File: config.mk
export PLATFORM = asap7
export DESIGN_NAME = mips32_pc_unit_flat
export DESIGN_NICKNAME = d
export VERILOG_FILES = /design/src/rtl/mips32_pkg.sv /design/src/rtl/mips32_pc_unit_if.sv /design/src/rtl/mips32_pc_decoder.sv /design/src/rtl/mips32_pc_unit.sv /design/src/flat_wrapper.sv
export SDC_FILE = /design/constraint.sdc
export NUM_CORES = 1
export LEC_CHECK = 0
export BUFFER_PORTS_ARGS = -buffer_cell BUFx2_ASAP7_75t_R
export CAP_MARGIN = 20
export CELL_PAD_IN_SITES_DETAIL_PLACEMENT = 0
export CELL_PAD_IN_SITES_GLOBAL_PLACEMENT = 1
export CORE_MARGIN = 0.5
export CORE_UTILIZATION = 38
export CORNER = TC
export DETAILED_ROUTE_END_ITERATION = 8
export PLACE_DENSITY = 0.79
export SETUP_SLACK_MARGIN = 10.0
export SYNTH_ARGS = -nofsm -noshare
export SYNTH_HDL_FRONTEND = slang
export SYNTH_SLANG_ARGS = --single-unit
File: constraint.sdc
# times in ps, capacitances in fF
create_clock -name clk -period 490 [get_ports clk]
set_clock_uncertainty 15 [all_clocks]
set_input_delay 73.5 -clock clk [delete_from_list [all_inputs] [get_ports clk]]
set_output_delay 73.5 -clock clk [all_outputs]
set_load 3 [all_outputs]
File: src/rtl/mips32_pkg.sv
// mips32_pkg: shared types and constants for the PC unit and the memory decoders.
package mips32_pkg;
    typedef enum logic {RUN, HALT} state_t;
    localparam logic [1:0] CAUSE_NONE = 2'd0;
    localparam logic [1:0] CAUSE_PC   = 2'd1;
    localparam logic [1:0] CAUSE_OPC  = 2'd2;
    localparam logic [1:0] CAUSE_ADDR = 2'd3;
    localparam logic [31:0] DEFAULT_RESET_VECTOR = 32'h0040_0000;
    localparam logic [31:0] DEFAULT_TEXT_BASE    = 32'h0040_0000;
endpackage

File: src/rtl/mips32_pc_unit_if.sv
// mips32_pc_unit_if: control/ALU side of the PC unit and its instruction-fetch outputs.
interface mips32_pc_unit_if #(
    parameter int PHYS_AW = 10,
    parameter int CNT_W   = 32
);
    logic               stall;
    logic               isJmp;
    logic               isJr;
    logic               isBeq;
    logic               isBne;
    logic               isZero;
    logic [25:0]        instIndex;
    logic [31:0]        imm32;
    logic [31:0]        jrAddr;
    logic               invalidOpcode;
    logic               invalidAddr;
    logic [31:0]        pc;
    logic [31:0]        pcPlus4;
    logic [PHYS_AW-1:0] physicalPC;
    logic               invalidPC;
    logic               halted;
    logic [1:0]         haltCause;
    logic [CNT_W-1:0]   retired;
    modport master (
        output stall, isJmp, isJr, isBeq, isBne, isZero, instIndex, imm32, jrAddr,
               invalidOpcode, invalidAddr,
        input  pc, pcPlus4, physicalPC, invalidPC, halted, haltCause, retired
    );
    modport slave (
        input  stall, isJmp, isJr, isBeq, isBne, isZero, instIndex, imm32, jrAddr,
               invalidOpcode, invalidAddr,
        output pc, pcPlus4, physicalPC, invalidPC, halted, haltCause, retired
    );
endinterface

File: src/rtl/mips32_pc_decoder.sv
// mips32_pc_decoder: virtual PC to instruction-memory word address plus range/alignment check.
module mips32_pc_decoder import mips32_pkg::*; #(
    parameter logic [31:0] TEXT_BASE  = DEFAULT_TEXT_BASE,
    parameter int          TEXT_WORDS = 1024,
    parameter int          PHYS_AW    = 10
) (
    input  logic [31:0]        i_pc,
    output logic [PHYS_AW-1:0] o_physical_pc,
    output logic               o_invalid_pc
);
    // 33-bit bounds so TEXT_BASE + size cannot wrap past 2^32
    localparam logic [32:0] LO = {1'b0, TEXT_BASE};
    localparam logic [32:0] HI = LO + (33'(TEXT_WORDS) << 2);
    logic [32:0] w_pc33;
    assign w_pc33        = {1'b0, i_pc};
    assign o_invalid_pc  = (|i_pc[1:0]) | (w_pc33 < LO) | (w_pc33 >= HI);
    assign o_physical_pc = PHYS_AW'((i_pc - TEXT_BASE) >> 2);
endmodule

File: src/rtl/mips32_pc_unit.sv
// mips32_pc_unit: PC register, next-PC select, RUN/HALT fault FSM and retired counter.
module mips32_pc_unit import mips32_pkg::*; #(
    parameter logic [31:0] RESET_VECTOR = DEFAULT_RESET_VECTOR,
    parameter logic [31:0] TEXT_BASE    = DEFAULT_TEXT_BASE,
    parameter int          TEXT_WORDS   = 1024,
    parameter int          PHYS_AW      = 10,
    parameter int          CNT_W        = 32
) (
    input  logic           clk,
    input  logic           rst,
    mips32_pc_unit_if.slave bus
);
    state_t           r_state, w_state_n;
    logic [31:0]      r_pc, w_pc_n;
    logic [1:0]       r_cause, w_cause_n;
    logic [CNT_W-1:0] r_retired, w_retired_n;
    logic [31:0]      w_pc_plus4, w_next_pc;
    logic             w_branch, w_invalid_pc, w_fault;
    logic [PHYS_AW-1:0] w_physical_pc;

    mips32_pc_decoder #(
        .TEXT_BASE (TEXT_BASE),
        .TEXT_WORDS(TEXT_WORDS),
        .PHYS_AW   (PHYS_AW)
    ) u_dec (
        .i_pc         (r_pc),
        .o_physical_pc(w_physical_pc),
        .o_invalid_pc (w_invalid_pc)
    );

    assign w_pc_plus4 = r_pc + 32'd4;
    assign w_branch   = (bus.isBeq & bus.isZero) | (bus.isBne & ~bus.isZero);
    assign w_next_pc  = bus.isJr  ? bus.jrAddr :
                        bus.isJmp ? {w_pc_plus4[31:28], bus.instIndex, 2'b00} :
                        w_branch  ? w_pc_plus4 + (bus.imm32 << 2) : w_pc_plus4;
    assign w_fault    = w_invalid_pc | bus.invalidOpcode | bus.invalidAddr;

    always_comb begin
        w_state_n   = r_state;
        w_pc_n      = r_pc;
        w_cause_n   = r_cause;
        w_retired_n = r_retired;
        if (r_state == RUN) begin
            if (w_fault) begin
                w_state_n = HALT;
                w_cause_n = w_invalid_pc ? CAUSE_PC : bus.invalidOpcode ? CAUSE_OPC : CAUSE_ADDR;
            end else if (!bus.stall) begin
                w_pc_n      = w_next_pc;
                w_retired_n = &r_retired ? r_retired : r_retired + 1'b1;
            end
        end
    end

    always_ff @(posedge clk) begin
        if (rst) begin
            r_state   <= RUN;
            r_pc      <= RESET_VECTOR;
            r_cause   <= CAUSE_NONE;
            r_retired <= '0;
        end else begin
            r_state   <= w_state_n;
            r_pc      <= w_pc_n;
            r_cause   <= w_cause_n;
            r_retired <= w_retired_n;
        end
    end

    assign bus.pc         = r_pc;
    assign bus.pcPlus4    = w_pc_plus4;
    assign bus.physicalPC = w_physical_pc;
    assign bus.invalidPC  = w_invalid_pc;
    assign bus.halted     = (r_state == HALT);
    assign bus.haltCause  = r_cause;
    assign bus.retired    = r_retired;
endmodule

File: src/flat_wrapper.sv
// flat-port wrapper written by rule: the top's interface ports become plain ports
module mips32_pc_unit_flat import mips32_pkg::*;
#(
    parameter logic [31:0] RESET_VECTOR = DEFAULT_RESET_VECTOR,
    parameter logic [31:0] TEXT_BASE    = DEFAULT_TEXT_BASE,
    parameter int          TEXT_WORDS   = 1024,
    parameter int          PHYS_AW      = 10,
    parameter int          CNT_W        = 32
)
  (clk, rst, bus_stall, bus_isJmp, bus_isJr, bus_isBeq, bus_isBne, bus_isZero, bus_instIndex, bus_imm32, bus_jrAddr, bus_invalidOpcode, bus_invalidAddr, bus_pc, bus_pcPlus4, bus_physicalPC, bus_invalidPC, bus_halted, bus_haltCause, bus_retired);
  mips32_pc_unit_if #(.PHYS_AW(PHYS_AW), .CNT_W(CNT_W)) bus_i ();
  input  logic clk;
  input  logic rst;
  input wire logic [$bits(bus_i.stall)-1:0] bus_stall;
  input wire logic [$bits(bus_i.isJmp)-1:0] bus_isJmp;
  input wire logic [$bits(bus_i.isJr)-1:0] bus_isJr;
  input wire logic [$bits(bus_i.isBeq)-1:0] bus_isBeq;
  input wire logic [$bits(bus_i.isBne)-1:0] bus_isBne;
  input wire logic [$bits(bus_i.isZero)-1:0] bus_isZero;
  input wire logic [$bits(bus_i.instIndex)-1:0] bus_instIndex;
  input wire logic [$bits(bus_i.imm32)-1:0] bus_imm32;
  input wire logic [$bits(bus_i.jrAddr)-1:0] bus_jrAddr;
  input wire logic [$bits(bus_i.invalidOpcode)-1:0] bus_invalidOpcode;
  input wire logic [$bits(bus_i.invalidAddr)-1:0] bus_invalidAddr;
  output wire logic [$bits(bus_i.pc)-1:0] bus_pc;
  output wire logic [$bits(bus_i.pcPlus4)-1:0] bus_pcPlus4;
  output wire logic [$bits(bus_i.physicalPC)-1:0] bus_physicalPC;
  output wire logic [$bits(bus_i.invalidPC)-1:0] bus_invalidPC;
  output wire logic [$bits(bus_i.halted)-1:0] bus_halted;
  output wire logic [$bits(bus_i.haltCause)-1:0] bus_haltCause;
  output wire logic [$bits(bus_i.retired)-1:0] bus_retired;
  assign bus_i.stall = bus_stall;
  assign bus_i.isJmp = bus_isJmp;
  assign bus_i.isJr = bus_isJr;
  assign bus_i.isBeq = bus_isBeq;
  assign bus_i.isBne = bus_isBne;
  assign bus_i.isZero = bus_isZero;
  assign bus_i.instIndex = bus_instIndex;
  assign bus_i.imm32 = bus_imm32;
  assign bus_i.jrAddr = bus_jrAddr;
  assign bus_i.invalidOpcode = bus_invalidOpcode;
  assign bus_i.invalidAddr = bus_invalidAddr;
  assign bus_pc = bus_i.pc;
  assign bus_pcPlus4 = bus_i.pcPlus4;
  assign bus_physicalPC = bus_i.physicalPC;
  assign bus_invalidPC = bus_i.invalidPC;
  assign bus_halted = bus_i.halted;
  assign bus_haltCause = bus_i.haltCause;
  assign bus_retired = bus_i.retired;
  mips32_pc_unit #(.RESET_VECTOR(RESET_VECTOR), .TEXT_BASE(TEXT_BASE), .TEXT_WORDS(TEXT_WORDS), .PHYS_AW(PHYS_AW), .CNT_W(CNT_W)) u_core (.clk(clk), .rst(rst), .bus(bus_i));
endmodule
; ---- Word level (Yosys, flattened, before mapping)
; Cells that the tools add are included.
[op_classes]
bitwise = 12
reduce_logical = 5
order_cmp = 2
mux = 7
n_addsub = 4
[ops]
columns = op, count
row1 = 32-bit two-way mux, 3
row2 = "32-bit by 1-bit adder with 32-bit output, second input constant", 1
row3 = "32-bit by 3-bit adder with 32-bit output, second input constant", 1
row4 = 32-bit adder, 1
row5 = "32-bit by 23-bit >= comparator with 1-bit output, second input constant", 1
row6 = "32-bit by 23-bit < comparator with 1-bit output, second input constant", 1
row7 = 32-bit AND reduction, 1
row8 = "12-bit by 1-bit subtractor with 12-bit output, second input constant", 1
row9 = 1-bit inverter, 5
row10 = 1-bit OR, 5
row11 = 4-bit AND reduction, 1
row12 = 1-bit two-way mux, 3
row13 = 3-bit AND reduction, 1
row14 = 1-bit AND, 2
row15 = 2-bit two-way mux, 1
row16 = 2-bit AND reduction, 1
row17 = 2-bit OR reduction, 1
[totals]
output_inout_bits = 110
reg_bits = 67
word_cells = 34

; ---- Depth between registers and ports, before layout
; Gate-level depths: netlist (run 1).
[logic_depth]
word_depth = 7
ltp_mapped = 16
ltp_nobuf = 15

; ---- Cells and area by module
; A second synthesis (run 1) with hierarchy kept.
[unflattened]
cells_unflattened = 1031
area_unflattened_um2 = 117.150
[modules_own_cells]
columns = mod, cells_per_inst, area_each_um2, seq_area_each_um2, n_inst
row1 = mips32_pc_unit, 1013, 115.663, 19.537, 1
row2 = mips32_pc_decoder, 18, 1.487, 0.000, 1

; ---- Least setup slack after synthesis (run 1)
; OpenSTA, ideal clock, no wires.
[synth_timing]
path_type = flip-flop to flip-flop
startpoint = register u_core.r_pc[2] (netlist: u_core.bus.pc[2])
endpoint = register u_core.r_pc[27] (netlist: u_core.bus.pc[27])
required_time_ps = 453.4
path_stages_with_launch = 17
period_less_slack_ps = 580.8
setup_ps = 21.6
slack_ps = -90.8
arrival_ps = 544.2
path_cell_list = DFFHQNx1 -> BUFx4f -> XOR2x2 -> INVx1 -> FAx1 -> FAx1 -> NOR2x1 -> AO221x1 -> OA211x2 -> AO221x1 -> AOI21x1 -> NOR3x1 -> OR2x2 -> AO221x1 -> XNOR2x2 -> OR4x1 -> AOI21x1
[synth_between]
word_cells_on_any_way = 13
[synth_lines]
columns = element, line_no
row1 = from (decl), mips32_pc_unit.sv:14  ; logic [31:0] r_pc, w_pc_n;
row2 = from (signal assigned), mips32_pc_unit.sv:62  ; r_pc <= w_pc_n;
row3 = 32-bit by 3-bit adder with 32-bit output, mips32_pc_unit.sv:31  ; assign w_pc_plus4 = r_pc + 32'd4;
row4 = via bus_pcPlus4[3], flat_wrapper.sv:26  ; output wire logic [$bits(bus_i.pcPlus4)-1:0] bus_pcPlus4;
row5 = 32-bit adder, mips32_pc_unit.sv:35  ; w_branch ? w_pc_plus4 + (bus.imm32 << 2) : w_pc_plus4;
row6 = 32-bit two-way mux, mips32_pc_unit.sv:35
row7 = 32-bit two-way mux, mips32_pc_unit.sv:34  ; bus.isJmp ? {w_pc_plus4[31:28], bus.instIndex, 2'b00} :
row8 = 32-bit two-way mux, mips32_pc_unit.sv:33  ; assign w_next_pc = bus.isJr ? bus.jrAddr :
; The timed path passes the listed nets, and every way through them passes these cells.
; A chain may end at the register's enable or synchronous reset.

; ---- Worst setup path after layout (run 1)
[layout_timing]
startpoint = register u_core.r_pc[2] (netlist: u_core.bus.pc[2])
endpoint = register u_core.r_pc[17] (netlist: u_core.bus.pc[17])
[layout_between]
elab_chain_len = 7
word_cells_on_any_way = 13
[layout_lines]
columns = element
row1 = branches (longest 7 deep; another with 32-bit by 3-bit adder with 32-bit output)
; Several ways; the timed one is not identified.

==> qor_table.md, run 1 <==
| Quantity | This run |
|:---|:---|
| Number of cell instances on the worst register-to-register path | 16 |
| Dominant cell type by area after synthesis | DFFHQNx1_ASAP7_75t_R |
| Post-layout min period | 563 ps |
| Post-layout nets | 1,453 |
| Dominant register cell in the synthesized netlist | DFFHQNx1_ASAP7_75t_R |
| Status | finished with violations |
| Number of nets in the synthesized netlist | 1,096 |
| Clock Latency Late Sink | 67 ps |
| Delay contributed by the slowest stage of the critical path | 75 ps |
| # Max-Cap Violations | 0 |
| H-Tree Level Count | 3 |
| Placeable core region | 292 sq um |
| Synthesized cell area | 113 sq um |
| Buffer depth of the longest clock path | 2 |
| Worst hold path depth | 3 |
| Highest achievable clock rate | 1780 MHz |
| Kind of launch point of the worst setup path | flip-flop |
| Fin Setup TNS | -1400 ps |
| DRT Pass-1 Iters | 4 |
| Area used by sequential logic in the layout | 19.6 sq um |
| Remaining global-route overflow | 0 |
| Reg2Reg Launch Point | u_core.bus.pc[2] |
| Gate count after technology mapping | 994 |
| Effective utilization at floorplan | 0.388 |
| Setup Crit Path Kind | reg2reg |
| Worst IR Drop VDD | 1.91 mV |
| Final standard cell count with taps included and fillers excluded | 1,482 |
| Portion of the clock cycle consumed by the worst path in the final layout | 1.15 |
| Multi-input gate area | 85.0 sq um |
| Via density per instance | 7.41 |
| Post-synthesis sequential area ratio | 0.172 |
| Layout cell share with drive strength beyond 1 | 0.555 |
| Wire length of the first global-routing pass | 5190 um |
| Worst-path cell chain | XOR2x2 -> INVx2 -> FAx1 -> FAx1 -> NOR2x1 -> AO221x1 -> OA211x2 -> AO221x1 -> BUFx3 -> NAND2x1 -> AO21x2 -> XNOR2x2 -> NAND2x1 -> XNOR2x2 -> OA211x2 -> OA21x2 |
| PnR worst setup slack | -72.6 ps |
| Total CTS buffers | 9 |
| Net switching share of the total power | 0.339 |
| Detailed Route Iter0 Violations | 241 |
| Summed area of non-filler cells in the final layout | 151 sq um |
| Number of failing setup endpoints in the final timing report | 35 |
| Worst reg2reg setup slack | -73 ps |
| Number of flip-flops and latches in the synthesized netlist | 67 |
| WHS Endpoint | u_core.bus.pc[25] |
| Total Routed Length | 3410 um |
| Total power per unit cell area | 3530 nW/um^2 |
| Area added between synthesis and finish | 33.4% |
| Synth top area share | 0.172 |
| Per-instance average area after synthesis | 0.114 sq um |
| Vertical die dimension | 18.3 um |
| Leakage power | 170 nW |
| Hpwl dp | 2750 um |
| Share of synthesized flip-flops with an asynchronous set or reset | 0 |
| Placed cells | 1,443 |
| Routability-driven placement congestion ratio | 0.575 |
| Sequential fraction of design power | 0.320 |
| Most common library cells after synthesis | INVx1_ASAP7_75t_R (111), AND2x2_ASAP7_75t_R (78), AO21x1_ASAP7_75t_R (71) |
| Num ports | 210 |
| Part of the total power dissipated in combinational logic | 0.385 |
| All-Layer GR Usage | 0.122 |
| Largest net degree at the start of global routing | 32 |
| Routed length per placed instance | 2.30 um |
| Unrepaired setup endpoints after global routing | true |
| Slew at the pin closest to its max-slew limit | 150 ps |
| Total die area | 334 sq um |
| Root cell of the clock tree | BUFx4_ASAP7_75t_R |
| Required @ worst endpoint | 540 ps |
| Std cell rows | 63 |
| Critical path capture point type | flip-flop |
| Filler Cell Count | 1,613 |
| Top area cells in the synthesized netlist | DFFHQNx1_ASAP7_75t_R (17%), XNOR2x2_ASAP7_75t_R (9.5%), AND2x2_ASAP7_75t_R (6.0%) |
| Chip Width | 18.3 um |
| Diodes inserted | 0 |
| Via count of the first global-routing pass | 10,135 |
| Maximum fanout count along the critical path | 5 |
| Clock share of power | 0.294 |
| Clock transition time at the flip-flop clock pins of the worst setup and hold paths | 28 ps |
| Clk sinks | 67 |
| Post-CTS Hold Buffers | 0 |
| Post-synthesis cell type count | 45 |
| TritonCTS clock tree | built |
| Via Count | 10,975 |
| Final hold violation count | 0 |
| Hold Path Origin | bus_jrAddr[25] |
| Post-route DRC | 0 |
| Violations in the final reports | setup timing |
| Slowest library cell on the worst path | DFFHQNx2_ASAP7_75t_R |
| Int Pwr | 0.352 mW |
| Reg-to-Reg End | u_core.bus.pc[17] |
| Buffers on Ports | 207 |
| Total power | 0.533 mW |
| Post-route ant nets | 0 |
| Synth warn | 1 |
| Worst min-delay path category | in2reg |
| Worst-case headroom to the max-slew limit | 0.531 |
| Post-Place Cell Area | 144 sq um |
| Count of final max-slew check failures | 0 |
| Most frequent cell after synthesis | INVx1_ASAP7_75t_R |
| Total net switching power | 0.181 mW |
| Worst path arrival time | 613 ps |
## layer usage
layer / part of all wire / up-vias / wire length [um] / track usage
M2: 0.38 / 5829 / 1280 / 0.281
M7: 0 / - / 0 / 0
M5: 0.033 / 0 / 114 / 0.0292
M4: 0.11 / 148 / 370 / 0.0317
M1: - / 4220 / - / -
M3: 0.48 / 778 / 1640 / 0.249
M6: 0 / 0 / 0 / 0
## area by class of cell
type,count,area share
clock buffers,11,0.0119
clock inverters,5,0.00762
inverters,112,0.0331
multi-input cells,749,0.562
flip-flops and latches,67,0.129
well taps,126,0.0243
repair buffers,412,0.231
## per-stage QoR
step | setup WS (ps) | util | hold WS, ps
finish | -72.6 | 0.517 | 15.0
global route | -87.4 | 0.517 | 10.8
floorplan | -82.5 | - | 42.3
global placement | -69.3 | 0.492 | 54.1
detailed placement | -78.8 | 0.492 | 54.9
CTS | -68.8 | 0.512 | 13.0
## kinds of logic after synthesis
family,synth area share
simple gates,0.310
compound gates,0.299
buf+inv,0.0874
xor+xnor,0.108
flops,0.172
fa+ha+maj,0.0233
## flip-flops by register name (all words and copies together), names as in the netlist
name                  count
u_core.bus.retired       32
u_core.bus.halted         1
u_core.bus.haltCause      2
u_core.bus.pc            32
## power by group through the flow
stage	Clock, mW	Sequential [mW]	Combinational, mW
after global routing	0.163	0.171	0.213
after floorplan	0	0.178	0.137
after detailed placement	0	0.178	0.198
final	0.157	0.171	0.206
after global placement	0	0.178	0.198
after CTS	0.157	0.171	0.203
## cell usage in the layout (no fill, tap or decap), drive strengths merged
master / synthesis / final
AND2: 79 / 79
AND3: 54 / 54
AND4: 11 / 11
AND5: 9 / 9
AO21: 71 / 71
AO211: 1 / 1
AO22: 10 / 10
AO221: 15 / 15
AO222: 2 / 2
AO31: 4 / 4
AO32: 9 / 9
AOI21: 27 / 27
AOI211: 10 / 10
AOI22: 3 / 3
AOI221: 3 / 3
BUF: 66 / 423
CKINVDC: 0 / 3
DFFHQN: 67 / 67
FA: 2 / 2
INV: 112 / 114
MAJ: 17 / 17
NAND2: 45 / 45
NAND3: 11 / 11
NOR2: 29 / 29
NOR3: 8 / 8
OA21: 32 / 32
OA211: 40 / 40
OA22: 1 / 1
OA221: 4 / 4
OA31: 6 / 6
OA33: 1 / 1
OAI21: 43 / 43
OAI22: 1 / 1
OR2: 38 / 38
OR3: 50 / 50
OR4: 22 / 22
OR5: 15 / 15
XNOR2: 70 / 70
XOR2: 6 / 6
## worst max path at each step
stage | startpoint | depth (start not counted) | slack (ps) | end
2_1_floorplan | u_core.bus.pc[2] | 16 | -83 | u_core.bus.pc[27]
3_3_place_gp | u_core.bus.pc[2] | 15 | -69 | u_core.bus.pc[27]
3_5_place_dp | u_core.bus.pc[2] | 15 | -79 | u_core.bus.pc[27]
4_1_cts | u_core.bus.pc[2] | 15 | -69 | u_core.bus.pc[27]
5_1_grt | u_core.bus.pc[2] | 15 | -87 | u_core.bus.pc[27]
6_report | u_core.bus.pc[2] | 16 | -73 | u_core.bus.pc[17]
## critical path: cells and delay by family, from the launching register on
family / cells / cell delay (ps)
XOR/XNOR: 3 / 113
buffers and inverters: 2 / 35
AO/OA/AOI/OAI: 6 / 201
adder cells (fa/ha/maj): 2 / 73
AND/OR/NAND/NOR: 3 / 47
flip-flops: 1 / 75
## repair_timing
item,in CTS,in global routing
endpoints found under the setup margin,47,47
gates resized for setup,55,17
setup buffers,17,9
pin swaps,53,52
cloned,0,0
No activity file was read; power rests on OpenSTA's default activity.
==> run 2, diff against run 1 <==
CORE_ASPECT_RATIO = 0.75   (was default)
==> run 2 against run 1 <==
Effect of this change: the flow still finishes with violations (setup timing); sequential cell count did not move; critical path type unchanged; critical endpoint is now u_core.bus.pc[27]; critical path depth fell by 1; combinational power rose by 3%.
==> qor_table.md, run 2 (same netlist as run 1, synthesis figures left out) <==
| Quantity | This run | Change |
|:---|:---|:---|
| Total power per unit cell area | 3230 nW/um^2 | -8.5% |
| Unrepaired setup endpoints after global routing | true |  |
| Number of failing setup endpoints in the final timing report | 38 | +8.6% |
| PnR worst setup slack | -71.5 ps | +1.11 ps |
| Setup Crit Path Kind | reg2reg |  |
| Effective utilization at floorplan | 0.384 | -0.00395 |
| Largest net degree at the start of global routing | 32 | unchanged |
| Multi-input gate area | 85.2 sq um | +0.24% |
| All-Layer GR Usage | 0.127 | +0.00513 |
| Area used by sequential logic in the layout | 19.5 sq um | about the same |
| Status | finished with violations |  |
| Wire length of the first global-routing pass | 5260 um | +1.3% |
| Total CTS buffers | 9 | unchanged |
| Required @ worst endpoint | 529 ps | -12 ps |
| Routed length per placed instance | 2.37 um | +3.0% |
| Routability-driven placement congestion ratio | 0.589 | +2.4% |
| Post-route DRC | 0 | unchanged |
| Highest achievable clock rate | 1780 MHz | +0.20% |
| Via count of the first global-routing pass | 9,974 | -1.6% |
| Final hold violation count | 0 | unchanged |
| Num ports | 210 | unchanged |
| Remaining global-route overflow | 0 | unchanged |
| Critical path capture point type | flip-flop |  |
| Most used cells in the layout excluding fill and tap cells | BUFx3_ASAP7_75t_R (215), BUFx2_ASAP7_75t_R (191), INVx1_ASAP7_75t_R (108), AND2x2_ASAP7_75t_R (74) |  |
| Area added between synthesis and finish | 36.4% |  |
| Maximum fanout count along the critical path | 4 | -1 |
| Filler Cell Count | 1,600 | -0.81% |
| Worst-case headroom to the max-slew limit | 0.527 | -0.00405 |
| Vertical die dimension | 16.0 um | -13% |
| Layout cell share with drive strength beyond 1 | 0.571 | +0.0162 |
| Clock transition time at the flip-flop clock pins of the worst setup and hold paths | 26 ps | about the same |
| Via density per instance | 7.53 | +1.7% |
| DRT Pass-1 Iters | 4 | unchanged |
| # Max-Cap Violations | 0 | unchanged |
| Total die area | 334 sq um | +0.11% |
| Buffers on Ports | 207 | unchanged |
| H-Tree Level Count | 3 | unchanged |
| Root cell of the clock tree | BUFx4_ASAP7_75t_R |  |
| Total Routed Length | 3580 um | +4.8% |
| Clk sinks | 67 | unchanged |
| Most common cell after layout, fill and taps aside | BUFx3_ASAP7_75t_R |  |
| Worst path arrival time | 600 ps | -13 ps |
| Count of final max-slew check failures | 0 | unchanged |
| Post-layout min period | 561 ps | -1.11 ps |
| Summed area of non-filler cells in the final layout | 154 sq um | +2.2% |
| Buffer depth of the longest clock path | 2 | unchanged |
| Clock Latency Late Sink | 69 ps | about the same |
| Post-layout nets | 1,495 | +2.9% |
| Violations in the final reports | setup timing |  |
| Portion of the clock cycle consumed by the worst path in the final layout | 1.15 | -0.00226 |
| Leakage power | 181 nW | +6.4% |
| Diodes inserted | 0 | unchanged |
| Via Count | 11,354 | +3.5% |
| Placeable core region | 295 sq um | +1.0% |
| Worst Hold Slack | 12.0 ps | -2.96 ps |
| Slew at the pin closest to its max-slew limit | 151 ps | +1.30 ps |
| Detailed Route Iter0 Violations | 290 | +20% |
| Std cell rows | 55 | -13% |
| TritonCTS clock tree | built |  |
| Post-Place Cell Area | 144 sq um | +0.50% |
| Kind of launch point of the worst setup path | flip-flop |  |
| Chip Width | 20.9 um | +15% |
| Hpwl dp | 2860 um | +3.9% |
| Post-route ant nets | 0 | unchanged |
| Worst IR Drop VDD | 1.62 mV | -15% |
| Fin Setup TNS | -1476 ps | -76.5 ps |
| Worst min-delay path category | in2reg |  |
[run 2: cell type report]
cell class / instances / area share
timing repair buffer: 454 / 0.257
inverter: 112 / 0.0323
tap: 110 / 0.0208
clock inverter: 6 / 0.00510
clock buffer: 10 / 0.00670
sequential: 67 / 0.126
multi-input combinational: 749 / 0.552
[run 2: critical path, stage by stage, from the launching register on]
cell,delay (ps)
DFFHQNx1_ASAP7_75t_R,64
XOR2x2_ASAP7_75t_R,35
INVx2_ASAP7_75t_R,11
FAx1_ASAP7_75t_R,36
FAx1_ASAP7_75t_R,47
NOR2x1_ASAP7_75t_R,22
AO221x1_ASAP7_75t_R,41
OA221x2_ASAP7_75t_R,36
AO221x1_ASAP7_75t_R,38
AOI21x1_ASAP7_75t_R,24
NOR3x1_ASAP7_75t_R,23
OR2x2_ASAP7_75t_R,30
AO221x2_ASAP7_75t_R,43
XNOR2x2_ASAP7_75t_R,30
OR4x1_ASAP7_75t_R,39
AOI21x1_ASAP7_75t_R,14
[run 2: what timing repair did]
action / CTS / global route
gates cloned: 1 / 0
hold buffers: 0 / 0
endpoints found under the setup margin: 50 / 56
pin swaps: 94 / 58
setup buffers: 38 / 20
resized for setup: 75 / 36
[run 2: final timing paths]
kind	startpoint	to	slack (ps)	cells after the start
worst max-delay path	u_core.bus.pc[2]	u_core.bus.pc[27]	-71	15
worst min-delay path	bus_jrAddr[26]	u_core.bus.pc[26]	12	3
worst max register to register	u_core.bus.pc[2]	u_core.bus.pc[27]	-71	15
worst min register to register	u_core.bus.retired[23]	u_core.bus.retired[23]	55	2
[run 2: metrics by stage]
stage / std cells / power, mW / util / setup slack [ps]
after floorplan: 994 / 0.315 / - / -82.5
after global placement: 1440 / 0.377 / 0.489 / -71.8
after detailed placement: 1440 / 0.378 / 0.489 / -80.6
after CTS: 1494 / 0.494 / 0.515 / -67.0
after global routing: 1508 / 0.513 / 0.524 / -83.9
final: 1508 / 0.499 / 0.524 / -71.5
[run 2: layer usage]
metal,track usage,wire length [um],vias up
M2,0.325,1450,6064
M7,0,0,-
M5,0.0256,99,0
M4,0.0342,450,141
M3,0.235,1580,847
M6,0,0,0
M1,-,-,4302
[run 2: power breakdown]
part | switching (mW) | internal (mW)
logic | 0.103 | 0.109
registers | 0.00320 | 0.168
clock network | 0.0719 | 0.0439
total | 0.178 | 0.321
==> run 3, diff against run 2 <==
REMOVE_ABC_BUFFERS = 1   (was default)
==> run 3 against run 2 <==
Effect of this change: the flow still finishes with violations (setup timing); sequential power hardly changed; critical endpoint unchanged; final cell count down 1.9%; via count fell by 0.86%; core utilization is 0.90 points lower; die area unchanged; critical path type unchanged; design area fell by 1.7%.
==> qor_table.md, run 3 (same netlist as run 1, synthesis figures left out) <==
| Quantity | This run | Change |
|:---|:---|:---|
| Status | finished with violations |  |
| Violations in the final reports | setup timing |  |
| Setup Crit Path Kind | reg2reg |  |
| Total power per unit cell area | 3400 nW/um^2 | +5.1% |
| Post-route ant nets | 0 | unchanged |
| Diodes inserted | 0 | unchanged |
| Reg-to-Reg End | u_core.bus.pc[27] |  |
| Portion of the clock cycle consumed by the worst path in the final layout | 1.14 | -0.00747 |
| Cell family contributing the most delay on the critical path | compound AO/OA/AOI/OAI gates |  |
| # Max-Cap Violations | 0 | unchanged |
| Clk sinks | 67 | unchanged |
| Maximum fanout count along the critical path | 4 | unchanged |
| Via density per instance | 7.61 | +1.1% |
| Total Routed Length | 3540 um | -1.1% |
| Highest achievable clock rate | 1790 MHz | +0.66% |
| Worst-case headroom to the max-slew limit | 0.558 | +0.0314 |
| Unrepaired setup endpoints after global routing | true |  |
| Worst path arrival time | 594 ps | -6 ps |
| Worst hold path depth | 3 | unchanged |
| Number of cell instances on the worst register-to-register path | 15 | unchanged |
| Critical path capture point type | flip-flop |  |
| Buffer and inverter count on the worst path | 1 | unchanged |
| Routability-driven placement congestion ratio | 0.597 | +1.5% |
| Worst reg2reg setup slack | -68 ps | +4 ps |
| Wire length of the first global-routing pass | 5250 um | -0.23% |
| Final standard cell count with taps included and fillers excluded | 1,479 | -1.9% |
| Clock share of power | 0.269 | +0.037 |
| Part of the total power dissipated in combinational logic | 0.400 | -0.026 |
| Effective utilization at floorplan | 0.384 | unchanged |
| Placed cells | 1,432 | -0.56% |
| Total power | 0.516 mW | +3.3% |
| Leakage power | 174 nW | -4.1% |
| Vertical die dimension | 16.0 um | unchanged |
| Slowest library cell on the worst path | DFFHQNx1_ASAP7_75t_R |  |
| M2 demand-to-capacity share in global routing | 0.331 | +0.00630 |
| Area added between synthesis and finish | 34.0% |  |
| Clock Latency Late Sink | 67 ps | about the same |
| Buffer depth of the longest clock path | 2 | unchanged |
| Post-layout nets | 1,466 | -1.9% |
| Delay contributed by the slowest stage of the critical path | 68 ps | +4 ps |
| Routed length per placed instance | 2.39 um | +0.82% |
| Required @ worst endpoint | 527 ps | -2 ps |
| Placeable core region | 295 sq um | unchanged |
| Total net switching power | 0.182 mW | +2.2% |
| Root cell of the clock tree | BUFx4_ASAP7_75t_R |  |
| Detailed Route Iter0 Violations | 252 | -13% |
| Most used cells in the layout excluding fill and tap cells | BUFx2_ASAP7_75t_R (195), BUFx3_ASAP7_75t_R (192), INVx1_ASAP7_75t_R (108), AND2x2_ASAP7_75t_R (74) |  |
| Layout cell share with drive strength beyond 1 | 0.559 | -0.0120 |
| Final hold violation count | 0 | unchanged |
| Slew at the pin closest to its max-slew limit | 141 ps | -10.0 ps |
| Worst-path cell chain | BUFx3 -> OR3x1 -> AND2x2 -> FAx1 -> NOR2x1 -> AO221x1 -> OA211x2 -> AO221x1 -> AOI21x1 -> NOR3x1 -> OR2x2 -> AO221x2 -> XNOR2x2 -> OR4x1 -> AOI21x1 |  |
| Num ports | 210 | unchanged |
| Hold Path Origin | bus_jrAddr[19] |  |
| DRT Pass-1 Iters | 4 | unchanged |
| PnR worst setup slack | -67.8 ps | +3.66 ps |
| Global-route track usage on M4 | 0.0342 | unchanged |
| Worst min-delay path category | in2reg |  |
| Busiest grt layer | M2 |  |
| Buffers on Ports | 207 | unchanged |
| Kind of launch point of the worst setup path | flip-flop |  |
| H-Tree Level Count | 3 | unchanged |
| Net switching share of the total power | 0.352 | -0.00402 |
| Via Count | 11,256 | -0.86% |
| Total die area | 334 sq um | unchanged |
| Clock transition time at the flip-flop clock pins of the worst setup and hold paths | 29 ps | +3 ps |
| Remaining global-route overflow | 0 | unchanged |
| WHS Endpoint | u_core.bus.pc[19] |  |
| Count of final max-slew check failures | 0 | unchanged |
| Most common cell after layout, fill and taps aside | BUFx2_ASAP7_75t_R |  |
| Chip Width | 20.9 um | unchanged |
| Std cell rows | 55 | unchanged |
| Total CTS buffers | 9 | unchanged |
| Post-route DRC | 0 | unchanged |
| Largest net degree at the start of global routing | 44 | +38% |
| Worst IR Drop VDD | 1.45 mV | -11% |
| Via count of the first global-routing pass | 9,975 | +0.010% |
| All-Layer GR Usage | 0.127 | -0.000526 |
| Post-layout min period | 558 ps | -3.66 ps |
| Hpwl dp | 2820 um | -1.2% |
| Number of failing setup endpoints in the final timing report | 39 | +2.6% |
| Sequential fraction of design power | 0.331 | -0.011 |
| M3 Track Usage GR | 0.229 | -0.00554 |
| TritonCTS clock tree | built |  |
| Int Pwr | 0.334 mW | +4.0% |
| Reg2Reg Launch Point | u_core.bus.pc[3] |  |
==> run 3: what timing repair did <==
item | 4_1_cts | 5_1_grt
gates resized for setup | 76 | 12
pin swaps | 81 | 47
setup buffers | 22 | 10
setup endpoints to repair | 45 | 53
hold buffers | 0 | 0
gates cloned | 0 | 0
==> run 3: metal layers <==
layer	part of all wire	routed length, um
M2	0.42	1490
M3	0.43	1500
M4	0.13	448
M5	0.028	98
M6	0	0
M7	0	0
==> run 3: area by class of cell <==
| class | count | area [sq um] |
|---|---|---|
| Tap cell | 110 | 3.21 |
| Clock inverter | 6 | 1.05 |
| Inverter | 112 | 4.99 |
| Sequential cell | 67 | 19.5 |
| Multi-Input combinational cell | 749 | 85.1 |
| Timing Repair Buffer | 425 | 36.6 |
| Fill cell | 1574 | 143 |
| Clock buffer | 10 | 1.36 |
==> run 3: power by group through the flow <==
| stage | Clock [mW] | Sequential [mW] | Combinational (mW) |
|---|---|---|---|
| after global placement | 0 | 0.178 | 0.197 |
| after CTS | 0.140 | 0.171 | 0.203 |
| after floorplan | 0 | 0.181 | 0.120 |
| after global routing | 0.145 | 0.171 | 0.214 |
| final | 0.139 | 0.171 | 0.206 |
| after detailed placement | 0 | 0.178 | 0.197 |
==> run 3: worst max-delay path by stage <==
stage / startpoint / cells past startpoint / endpoint
after global placement: u_core.bus.pc[2] / 15 / u_core.bus.pc[27]
after CTS: u_core.bus.pc[3] / 15 / u_core.bus.pc[27]
after global routing: u_core.bus.pc[3] / 15 / u_core.bus.pc[27]
after detailed placement: u_core.bus.pc[2] / 15 / u_core.bus.pc[27]
after floorplan: u_core.bus.pc[2] / 12 / u_core.bus.pc[25]
final: u_core.bus.pc[3] / 15 / u_core.bus.pc[27]
==> run 3: stage by stage <==
step / cell area [sq um] / utilization / setup TNS (ps) / hold WS, ps / worst slack, ps
3_5_place_dp: 143 / 0.486 / -1236 / 54.8 / -71.5
4_1_cts: 150 / 0.509 / -1323 / 10.5 / -69.2
3_3_place_gp: 143 / 0.486 / -1099 / 54.5 / -64.8
6_report: 152 / 0.514 / -1326 / 11.5 / -67.8
5_1_grt: 152 / 0.514 / -1814 / 9.12 / -79.7
2_1_floorplan: 108 / - / -2382 / 41.3 / -145
==> run 3: worst register-to-register path: cells and delay by family, from the launching register on <==
family	cells	stage delay (ps)
buf+inv	1	30
simple gates	6	171
flops	1	68
fa+ha+maj	1	35
compound gates	6	195
xor+xnor	1	30
